===== src/rtl/nibble_seq_ctrl.sv =====
// Sequences one operand pair through the shared nibble adder: a low pass, then a high pass, giving a 9-bit sum.
// Latency: accept at edge T, out_valid after edge T+2+2*STALL_CYC. Backpressure: the result is held in DONE until out_ready.
// Defining NIBSEQ_CNT_EN adds op_count, which counts completed result handshakes.
module nibble_seq_ctrl #(
  parameter int unsigned STALL_CYC = 0
) (
  input  logic       clk,
  input  logic       rst_n,
  input  logic       in_valid,
  output logic       in_ready,
  input  logic [7:0] a_in,
  input  logic [7:0] b_in,
  output logic [7:0] nib_A,
  output logic [7:0] nib_B,
  output logic       nib_ctrl,
  input  logic [4:0] nib_q,
  output logic       out_valid,
  input  logic       out_ready,
  output logic [8:0] sum
`ifdef NIBSEQ_CNT_EN
  ,
  output logic [7:0] op_count
`endif
);

  localparam logic [3:0] STALL_LIM = 4'(STALL_CYC);

  typedef enum logic [1:0] {IDLE, LO, HI, DONE} state_t;

  state_t     state_q, state_d;
  logic [3:0] cnt_q, cnt_d;
  logic [4:0] q_lo_q, q_lo_d;
  logic [8:0] sum_q, sum_d;
  logic       out_valid_q, out_valid_d;
  logic [7:0] nib_a_q, nib_a_d;
  logic [7:0] nib_b_q, nib_b_d;
  logic       accept;
  logic       samp;

  always_comb begin
    state_d     = state_q;
    cnt_d       = cnt_q;
    q_lo_d      = q_lo_q;
    sum_d       = sum_q;
    out_valid_d = out_valid_q;
    nib_a_d     = nib_a_q;
    nib_b_d     = nib_b_q;
    in_ready    = (state_q == IDLE) || ((state_q == DONE) && out_ready);
    accept      = in_valid && in_ready;
    samp        = (cnt_q == STALL_LIM);

    case (state_q)
      IDLE: begin
        if (accept) begin
          nib_a_d = a_in;
          nib_b_d = b_in;
          cnt_d   = 4'd0;
          state_d = LO;
        end
      end
      LO: begin
        if (samp) begin
          q_lo_d  = nib_q;
          cnt_d   = 4'd0;
          state_d = HI;
        end else begin
          cnt_d = cnt_q + 4'd1;
        end
      end
      HI: begin
        if (samp) begin
          // High partial is weighted by 16; the max total 510 fits in 9 bits.
          sum_d       = {nib_q, 4'b0000} + {4'b0000, q_lo_q};
          out_valid_d = 1'b1;
          cnt_d       = 4'd0;
          state_d     = DONE;
        end else begin
          cnt_d = cnt_q + 4'd1;
        end
      end
      DONE: begin
        if (out_ready) begin
          out_valid_d = 1'b0;
          if (accept) begin
            nib_a_d = a_in;
            nib_b_d = b_in;
            cnt_d   = 4'd0;
            state_d = LO;
          end else begin
            state_d = IDLE;
          end
        end
      end
      default: state_d = IDLE;
    endcase
  end

  always_ff @(posedge clk or negedge rst_n) begin
    if (!rst_n) begin
      state_q     <= IDLE;
      cnt_q       <= 4'd0;
      q_lo_q      <= 5'd0;
      sum_q       <= 9'd0;
      out_valid_q <= 1'b0;
      nib_a_q     <= 8'd0;
      nib_b_q     <= 8'd0;
    end else begin
      state_q     <= state_d;
      cnt_q       <= cnt_d;
      q_lo_q      <= q_lo_d;
      sum_q       <= sum_d;
      out_valid_q <= out_valid_d;
      nib_a_q     <= nib_a_d;
      nib_b_q     <= nib_b_d;
    end
  end

  assign nib_A     = nib_a_q;
  assign nib_B     = nib_b_q;
  assign nib_ctrl  = (state_q == HI);
  assign out_valid = out_valid_q;
  assign sum       = sum_q;

`ifdef NIBSEQ_CNT_EN
  logic [7:0] op_cnt_q, op_cnt_d;

  always_comb begin
    op_cnt_d = op_cnt_q + {7'd0, out_valid_q & out_ready};
  end

  always_ff @(posedge clk or negedge rst_n) begin
    if (!rst_n) begin
      op_cnt_q <= 8'd0;
    end else begin
      op_cnt_q <= op_cnt_d;
    end
  end

  assign op_count = op_cnt_q;
`endif

endmodule


===== config.mk =====
export PLATFORM = ihp-sg13g2
export DESIGN_NAME = nibble_seq_ctrl
export DESIGN_NICKNAME = d
export VERILOG_FILES = /design/src/rtl/nibble_seq_ctrl.sv
export SDC_FILE = /design/constraint.sdc
export NUM_CORES = 1
export LEC_CHECK = 0
export ABC_AREA = 1
export BUFFER_PORTS_ARGS = -buffer_cell sg13g2_buf_2
export CAP_MARGIN = 20
export CORE_MARGIN = 20
export CORE_UTILIZATION = 55
export DETAILED_ROUTE_END_ITERATION = 10
export GPL_TIMING_DRIVEN = 0
export HOLD_SLACK_MARGIN = 0.06
export PLACE_DENSITY = 0.86
export SLEW_MARGIN = 20
export SYNTH_ARGS = -nofsm -noshare
export SYNTH_HDL_FRONTEND = slang
export SYNTH_SLANG_ARGS = --single-unit
export TNS_END_PERCENT = 100

===== constraint.sdc =====
create_clock -name clk -period 2.69 [get_ports clk]
set_clock_uncertainty 0.1 [all_clocks]
set_input_delay 0.1345 -clock clk [delete_from_list [all_inputs] [get_ports clk]]
set_output_delay 0.1345 -clock clk [all_outputs]
set_load 0.01 [all_outputs]

==> run_results.csv, run 1 <==
group,metric,value,unit
setup_path,critPathCaptureType,"register",
global_route,grt_pass1_vias,1534,
timing,finalSetupTns,0,ns
place,place_area,3525,um2
setup_path,cp_cell_sequence,"inv_1, nor2_1, nor2b_1, buf_2, buf_1, buf_8, buf_1, nor2_1, a21oi_1",
die,num_rows,18,
power,p_comb_frac,0.304,
place,dpl.hpwl,4413,um
yosys,synthCells,178,
yosys,synth_fp_nets,203,
global_route,grtUsageTotal,0.07344,
timing,fin_crit_sh,0.5428,
timing,drv_slew,0,
finish,nets,300,
yosys,synth.distinct_cells,20,
global_route,grt_max_degree,9,
finish,regArea,1813,um2
setup_path,cp.arrival,1.46,ns
cts,cts_tree,"done",
power,power_switching,0.5753,mW
cts,ctsResizeCount,0,
timing,maxSlewHeadroom,0.9025,
power,worst_ir_drop_vdd,5.088,mV
yosys,yosys_warnings,1,
hold_path,hold_end,"out_valid",
setup_path,crit-reg2reg-launch,"state_q[1]",
power,p_leak,93.18,nW
outcome,outcome,"finished, final reports clean",
finish,syn_to_final_growth,35.90,%
die,taps,0,
cts,cts.sinks,37,
cts,clock_latency,0.21,ns
setup_path,start_kind,"register",
detailed_routing,wirelength,6395,um
yosys,synth_top_cell_area_share,0.6110,
die,start_util,0.5976,
cts,clock-root-buffer,"buf_4",
global_route,antenna_found_initial,0,
power,clockPowerShare,0.119,
hold_path,holdPathStages,3,
timing,clock.fmax,684.8,MHz
setup_path,cpMaxStageDelayCell,"dfrbpq_1",
setup_path,worstPathRequired,2.69,ns
setup_path,cp_top_family,"buffers and inverters",
setup_path,r2r_slack,1.23,ns
power,intPower,1.527,mW
finish,drive_gt1_frac,0.2536,
yosys,ys_ff_latch,37,
finish,multiInputGateArea,912.6,um2
detailed_routing,drtIter0Drc,58,
job,drv_cap,0,
finish,n_antenna_cell,0,
timing,setup_viol,0,
setup_path,cp_num_buf_inv,5,
yosys,synth_flop_cell,"dfrbpq_1",
setup_path,critPathMaxFanout,8,
yosys,yosysTopAreaCell,"dfrbpq_1",
yosys,avgSynthCellArea,16.67,um2
detailed_routing,firstDrtPassIters,4,
die,die_h,113.4,um
setup_path,ff2ff_path_depth,9,
die,die_w,113.4,um
finish,fillers,183,
cts,h-tree-depth,3,
timing,rsz0062_at_grt,"false",
finish,design_area,4032,um2
die,core_area,4964,um2
detailed_routing,avgRoutedWirePerCell,23.17,um
timing,period_needed,1.460,ns
hold_path,hp-start,"out_ready",
die,die-area,12870,um2
yosys,synth_area,2967,um2
detailed_routing,ant_nets,0,
timing,drv_fanout,0,
die,ios,53,
detailed_routing,vias,1484,
hold_path,min_path_type,"input pin to register",
power,power_density,521.5,nW/um2
power,power.share.switching,0.2736,
setup_path,crit_type,"register to register",
detailed_routing,drc,0,
timing,worstMarginPinSlew,0.2444,ns
cts,clockBufferDepth,2,
setup_path,slowest_delay,0.27,ns
timing,final_hold_viol_count,0,
global_route,grt_pass1_wl,10120,um
place,place_ws,1.261,ns
yosys,synth_area_leaders,"dfrbpq_1, nand2_1, o21ai_1",
setup_path,reg2reg_to,"sum[7]",
cts,clkTransAtPathRegs,0.04,ns
cts,numCtsBuffers,9,
yosys,ys_seq_area_frac,0.6110,
place,port_buffers,52,
power,power,2.102,mW
finish,final_common_cell,"buf_2",
finish,final_cell_mix,"buf_2, dfrbpq_1, nand2_1",
power,seq_power_share,0.577,
timing,worst_slack,1.230,ns
global_route,grt_overflow,0,
detailed_routing,vias_per_cell,5.377,
place,gp_congestion,0.5590,
-- kinds of logic after synthesis --
logic type | share of synthesized area
AOI/OAI and AO/OA | 0.1144
and+or+nand+nor | 0.1786
DFF | 0.6110
buffers and inverters | 0.08135
xor gates and xnor gates | 0.01468
-- stage by stage --
step	cells	util	hold slack [ns]
2_1_floorplan	178	-	0.1315
3_3_place_gp	230	0.6926	0.1776
3_5_place_dp	242	0.7102	0.1812
4_1_cts	276	0.8121	0.1009
5_1_grt	276	0.8121	0.1228
6_report	276	0.8121	0.1119
-- power groups by stage --
stage / Sequential [mW] / Combinational [mW] / Clock, mW
6_report: 1.21 / 0.640 / 0.250
5_1_grt: 1.23 / 0.722 / 0.274
4_1_cts: 1.21 / 0.633 / 0.252
3_5_place_dp: 1.22 / 0.612 / 0
3_3_place_gp: 1.21 / 0.578 / 0
2_1_floorplan: 1.23 / 0.316 / 0
-- flip-flops by register name, indices dropped and copies added (netlist names) --
signal     count
cnt_q          4
nib_A          8
nib_B          8
out_valid      1
q_lo_q         5
state_q        2
sum            9
-- area by class of cell --
type / count / area share
clock inverter: 3 / 0.004050
timing repair buffer: 86 / 0.2277
inverter: 30 / 0.04095
sequential: 37 / 0.4496
multi-input combinational: 106 / 0.2264
buffer: 5 / 0.01890
clock buffer: 9 / 0.03240
-- worst max path at each step --
stage	startpoint	endpoint	depth (start not counted)
floorplan	state_q[1]	sum[7]	7
global placement	state_q[1]	nib_A[1]	5
detailed placement	state_q[1]	sum[7]	9
CTS	state_q[1]	sum[7]	9
global route	state_q[1]	sum[1]	8
finish	state_q[1]	sum[7]	9
-- layer usage --
metal,up-vias,GRT usage,wire (um)
Metal1,784,-,-
Metal2,672,0.2003,3515
Metal3,28,0.1056,2690
Metal4,0,0,188
Metal5,-,0,0
-- cell usage after synthesis, types with 2 or more instances --
master and instances:
nor2_1 12, nand2_1 34, nor2b_1 2, nor3_1 3, nand3_1 8, xnor2_1 3
a21oi_1 11, o21ai_1 25, inv_1 29, buf_4 3, nand2b_1 3, dfrbpq_1 37
-- worst min-delay path: cells and delay by family --
kind / cells / cell delay, ns
buffers and inverters: 1 / 0.06
and+or+nand+nor: 1 / 0.06
AOI/OAI and AO/OA: 1 / 0.11
-- repair_timing --
| action | 4_1_cts | 5_1_grt |
|---|---|---|
| hold endpoints to repair | 24 | 0 |
| hold buffers | 22 | 0 |
| setup buffers | 0 | 0 |
| setup endpoints to repair | 0 | 0 |
(Power assumes the default switching activity.)
==> run 2, diff against run 1 <==
Settings changed: ABC_AREA 1 to 0, CORE_UTILIZATION 55 to 51, PLACE_DENSITY 0.86 to 0.81.
Clock period 2.69 ns to 1.45 ns, I/O delays scaled along.
==> run 2 against run 1 <==
  * Setup slack lost 1.1 ns
  * Sequential share of layout area grew 0.72 points
  * First-iteration DRC count grew 38%
  * Critical endpoint is now sum[6]
  * Via count shrank 17%
  * Critical path type unchanged
  * Synthesized area shrank 3.4%
==> run_results.csv, run 2 <==
group,metric,value,unit
outcome,outcome,"finished, final reports clean",
timing,clock.fmax,741.7,MHz
setup_path,start_kind,"register",
power,worst_ir_drop_vdd,15.67,mV
setup_path,worst-path-stages,5,
global_route,grt_overflow,0,
place,dpl.hpwl,4126,um
setup_path,crit_type,"register to register",
place,place_ws,-0.01830,ns
timing,drv_slew,0,
job,drv_cap,0,
die,core_area,5343,um2
yosys,synth_top_cell_area_share,0.6323,
cts,h-tree-depth,3,
cts,numCtsBuffers,9,
timing,setup_viol,0,
global_route,grt_pass1_wl,8834,um
global_route,grt_pass1_vias,1329,
cts,clkTransAtPathRegs,0.04,ns
yosys,yosys_warnings,1,
cts,cts_tree,"done",
setup_path,cp_top_family,"simple AND/OR/NAND/NOR gates",
finish,n_antenna_cell,0,
timing,hold_ws,0.1836,ns
power,p_leak,121.9,nW
timing,finalSetupTns,0,ns
cts,clock_latency,0.21,ns
yosys,synth_area,2867,um2
timing,worst_slack,0.1017,ns
timing,fin_crit_sh,0.9299,
finish,drive_gt1_frac,0.3258,
timing,rsz0062_at_grt,"true",
setup_path,cp_cell_sequence,"nor4_2, nand2_2, buf_4, buf_1, o21ai_1",
cts,cts_setup_buffers,0,
setup_path,worstPathRequired,1.43,ns
setup_path,cp_num_buf_inv,2,
yosys,ys_seq_area_frac,0.6323,
place,dp_cells,185,
finish,largest_register_ffs,9,
timing,period_needed,1.348,ns
yosys,yosysTopAreaCell,"dfrbpq_1",
timing,maxSlewHeadroom,0.8653,
cts,cts.sinks,37,
finish,final_cell_mix,"buf_2, dfrbpq_1, mux2_1",
die,die-area,13220,um2
setup_path,critPathMaxFanout,8,
timing,worstMarginPinSlew,0.3377,ns
setup_path,critPathCaptureType,"register",
power,power,3.962,mW
detailed_routing,wl_metal3,2422,um
timing,drv_fanout,0,
die,ios,53,
cts,clockBufferDepth,2,
die,num_rows,19,
detailed_routing,drc,0,
yosys,synth_common_cells,"dfrbpq_1, mux2_1, o21ai_1, nand2_1",
yosys,avgSynthCellArea,23.50,um2
hold_path,min_path_type,"register to register",
yosys,synthCells,122,
hold_path,holdPathStages,2,
global_route,grt_max_degree,9,
setup_path,ff2ff_path_depth,5,
die,die_h,115.0,um
yosys,synth_fp_nets,147,
detailed_routing,ant_nets,0,
place,gp_congestion,0.5281,
global_route,grtUsageTotal,0.06360,
detailed_routing,vias,1225,
global_route,antenna_found_initial,0,
detailed_routing,wirelength,5827,um
timing,final_hold_viol_count,0,
cts,clock-root-buffer,"buf_4",
detailed_routing,firstDrtPassIters,4,
power,power_density,998.4,nW/um2
setup_path,slowest_delay,0.33,ns
detailed_routing,wl_metal2,3361,um
detailed_routing,avgRoutedWirePerCell,26.37,um
yosys,synth_area_leaders,"dfrbpq_1, mux2_1, o21ai_1",
finish,final_common_cell,"buf_2",
detailed_routing,drtIter0Drc,80,
place,port_buffers,52,
setup_path,cpMaxStageDelayCell,"nor4_2",
finish,syn_to_final_growth,38.42,%
die,die_w,115.0,um
yosys,synth_flop_cell,"dfrbpq_1",
yosys,synth.distinct_cells,22,
finish,nets,245,
die,start_util,0.5365,
detailed_routing,top_layer_used,"Metal4",
yosys,ys_ff_latch,37,
die,taps,0,
yosys,yosysMostFrequentCell,"dfrbpq_1",
detailed_routing,metal4_length,43,um
setup_path,cp.arrival,1.33,ns
finish,final_cells,221,
detailed_routing,vias_per_cell,5.543,
## run 2: changes by cell type after synthesis, moves of 6 or more
| cell | previous run | this run |
|---|---|---|
| a21oi_1 | 11 | 5 |
| inv_1 | 29 | 1 |
| mux2_1 | 0 | 26 |
| nand2_1 | 34 | 8 |
| nor2_1 | 12 | 5 |
| o21ai_1 | 25 | 10 |
## run 2: tightest hold or removal path, stage by stage (launching register included)
cell and delay [ns]:
dfrbpq_1 0.18, nand2_1 0.04, o21ai_1 0.04
## run 2: what timing repair did
action | 4_1_cts | 5_1_grt
resized for setup | 1 | 3
pin swaps | 0 | 1
cloned | 0 | 0
setup endpoints to repair | 7 | 19
hold buffers | 24 | 0
endpoints found under the hold margin | 30 | 0
## run 2: routing by layer
metal,vias to the layer above,track usage
Metal3,8,0.09047
Metal5,-,0
Metal2,569,0.1746
Metal4,0,0
Metal1,648,-
## run 2: power by group
part	total, mW	switching, mW	internal, mW
logic	1.23	0.544	0.682
registers	2.28	0.196	2.08
clock network	0.456	0.223	0.233
total	3.96	0.962	3.00
## run 2: layout make-up
class | instances | area [um2]
plain buffers | 6 | 59.88
multi-input cells | 78 | 988.8
fillers | 213 | 1375
inverters | 1 | 5.443
flip-flops and latches | 37 | 1813
clock inverters | 3 | 16.33
clock buffers | 9 | 130.6
repair buffers | 87 | 954.4
## run 2: kinds of logic (layout without fill, tap and decap cells)
group / count (synthesis) / in the layout / synth area share
flip-flops: 37 / 37 / 0.6323
AND/OR/NAND/NOR: 29 / 29 / 0.09241
multiplexers: 26 / 26 / 0.1646
AO/OA/AOI/OAI: 15 / 15 / 0.04747
XOR/XNOR: 8 / 8 / 0.04051
buffers and inverters: 7 / 106 / 0.02278
## run 2: path summary, 6_finish.rpt
kind | startpoint | endpoint | slack [ns]
min reg2reg | sum[5] | sum[5] | 0.18
max in group asynchronous | rst_n | nib_B[0] | 0.34
max | cnt_q[1] | sum[6] | 0.10
max reg2reg | cnt_q[1] | sum[6] | 0.10
min | sum[5] | sum[5] | 0.18
min in group asynchronous | rst_n | sum[5] | 0.41
## run 2: stage by stage
stage / cell area [um2] / utilization
4_1_cts: 3959 / 0.7409
3_3_place_gp: 3339 / 0.6248
5_1_grt: 3968 / 0.7426
2_1_floorplan: 2867 / -
3_5_place_dp: 3418 / 0.6397
6_report: 3968 / 0.7426
==> run 3, diff against run 2 <==
Settings changed: CELL_PAD_IN_SITES_DETAIL_PLACEMENT set to 1, CELL_PAD_IN_SITES_GLOBAL_PLACEMENT set to 1, CORE_MARGIN 20 to unset, CORE_UTILIZATION 51 to 42, GPL_TIMING_DRIVEN 0 to unset, PLACE_DENSITY 0.81 to unset, PLACE_DENSITY_LB_ADDON set to 0.1.
==> run 3 against run 2 <==
  * Via count is 1.9% lower
  * Critical path depth unchanged
  * Count of clock-buffer cells in the layout stayed put
  * Critical path type unchanged
  * Sequential cell count stayed put
  * Utilization fell by 14 points
  * Combinational power shrank 3%
  * Design area is 1.1% lower
  * Non-clock buffer count shrank 4
  * Setup slack better by 0.053 ns
  * Clock power is 2% higher
  * Fmax grew 4.1%
==> run_results.csv, run 3 (synthesized netlist as in run 2, its figures left out) <==
group,metric,value,unit
outcome,outcome,"finished, final reports clean",
die,die_w,117.6,um
hold_path,min_path_type,"register to register",
setup_path,endpoint,"sum[3]",
hold_path,holdPathStages,2,
setup_path,cp_cell_sequence,"buf_1, nor2b_1, nand2_2, buf_1, mux2_1",
power,seq_power_share,0.581,
detailed_routing,firstDrtPassIters,4,
job,drv_cap,0,
die,num_rows,21,
finish,fillers,395,
setup_path,worstPathRequired,1.45,ns
detailed_routing,vias,1202,
detailed_routing,avgRoutedWirePerCell,27.94,um
cts,cts.sinks,37,
timing,drv_slew,0,
power,power.share.switching,0.2434,
global_route,grt_pass1_vias,1314,
die,start_util,0.4400,
detailed_routing,vias_per_cell,5.539,
timing,rsz0062_at_grt,"false",
power,worst_ir_drop_vdd,4.236,mV
setup_path,critPathCaptureType,"register",
timing,finalSetupTns,0,ns
setup_path,start_kind,"register",
timing,worstMarginPinSlew,0.2931,ns
detailed_routing,drc,0,
finish,n_antenna_cell,0,
timing,hold_ws,0.1859,ns
power,power,3.937,mW
cts,cts_setup_buffers,0,
setup_path,cp.arrival,1.30,ns
global_route,grt_pass1_wl,9381,um
cts,clockBufferDepth,2,
setup_path,cpMaxStageDelayCell,"dfrbpq_1",
global_route,grt_overflow,0,
setup_path,cp_num_buf_inv,2,
setup_path,setup.worst_path.start,"state_q[1]",
finish,final_common_cell,"buf_2",
cts,ctsResizeCount,0,
cts,cts_tree,"done",
setup_path,cp_top_family,"buffers and inverters",
cts,clock-root-buffer,"buf_4",
setup_path,reg2reg_to,"sum[3]",
power,intPower,2.978,mW
place,gp_congestion,0.5033,
setup_path,ff2ff_path_depth,5,
setup_path,crit_path_frequent_cell,"buf_1",
finish,nets,241,
cts,h-tree-depth,3,
power,power_switching,0.9584,mW
global_route,grt_max_degree,9,
power,clockPowerShare,0.118,
finish,syn_to_final_growth,36.84,%
timing,period_needed,1.295,ns
timing,setup_viol,0,
die,ios,53,
place,port_buffers,52,
cts,clock_latency,0.22,ns
global_route,grtUsageTotal,0.06423,
timing,clock.fmax,772.2,MHz
setup_path,worst-path-stages,5,
cts,numCtsBuffers,9,
die,core_area,6516,um2
power,p_leak,174.0,nW
timing,fin_crit_sh,0.8932,
setup_path,critPathMaxFanout,8,
detailed_routing,ant_nets,0,
timing,drv_fanout,0,
setup_path,crit-reg2reg-launch,"state_q[1]",
finish,drive_gt1_frac,0.3041,
global_route,antenna_found_initial,0,
power,power_density,1004,nW/um2
cts,clkTransAtPathRegs,0.04,ns
detailed_routing,drtIter0Drc,65,
finish,largest_register_ffs,9,
die,die_h,117.6,um
setup_path,r2r_slack,0.15,ns
power,p_comb_frac,0.301,
setup_path,slowest_delay,0.23,ns
place,dpl.hpwl,4426,um
setup_path,crit_type,"register to register",
die,taps,0,
finish,final_cell_mix,"buf_2, dfrbpq_1, mux2_1",
timing,maxSlewHeadroom,0.8831,
timing,final_hold_viol_count,0,
detailed_routing,wirelength,6062,um
die,die-area,13830,um2
==> run 3: changes by cell type in the layout (fill, tap and decap cells not counted) <==
cell / before / now
buf_4: 11 / 10
buf_2: 59 / 54
buf_1: 8 / 10
==> run 3: final cells by class <==
| type | instances | area, um2 | area share |
|---|---|---|---|
| clock buffers | 9 | 130.6 | 0.03330 |
| clock inverters | 3 | 16.33 | 0.004163 |
| inverters | 1 | 5.443 | 0.001388 |
| multi-input cells | 78 | 988.8 | 0.2521 |
| flip-flops and latches | 37 | 1813 | 0.4621 |
| repair buffers | 89 | 968.9 | 0.2470 |
==> run 3: timing repair <==
| item | 4_1_cts | 5_1_grt |
|---|---|---|
| endpoints found under the setup margin | 0 | 0 |
| endpoints found under the hold margin | 31 | 0 |
| hold buffers | 24 | 0 |
==> run 3: per-stage QoR <==
stage | instance area (um2) | std cells | setup WS, ns | utilization
4_1_cts | 3923 | 217 | 0.1595 | 0.6021
5_1_grt | 3923 | 217 | 0.06947 | 0.6021
6_report | 3923 | 217 | 0.1549 | 0.6021
3_3_place_gp | 3384 | 181 | 0.2189 | 0.5194
2_1_floorplan | 2867 | 122 | 0.3722 | -
3_5_place_dp | 3384 | 181 | 0.1778 | 0.5194
==> run 3: per-layer routing <==
layer | GRT usage | wire length (um) | up-vias
Metal3 | 0.09110 | 2473 | 8
Metal2 | 0.1771 | 3523 | 549
Metal4 | 0 | 65 | 0
Metal1 | - | - | 645
Metal5 | 0 | 0 | -
==> run 3: power by group through the flow <==
stage,clock [mW],sequential [mW],combinational [mW]
floorplan,0,2.32,0.632
global placement,0,2.29,1.12
detailed placement,0,2.30,1.15
CTS,0.473,2.29,1.20
global route,0.512,2.33,1.31
finish,0.464,2.29,1.19
==> run 3: worst register-to-register path, delay by kind of cell, from the launching register on <==
kind / cells / stage delay [ns]
buffers and inverters: 2 / 0.36
AND/OR/NAND/NOR: 2 / 0.33
multiplexers: 1 / 0.16
flip-flops: 1 / 0.23
==> run 3: how the worst min path moves through the flow <==
stage | from | end | slack, ns
finish | sum[4] | sum[4] | 0.19
detailed placement | a_in[4] | nib_A[4] | 0.17
global route | sum[4] | sum[4] | 0.20
CTS | sum[4] | sum[4] | 0.19
floorplan | rst_n | cnt_q[0] | 0.07
global placement | a_in[6] | nib_A[6] | 0.17
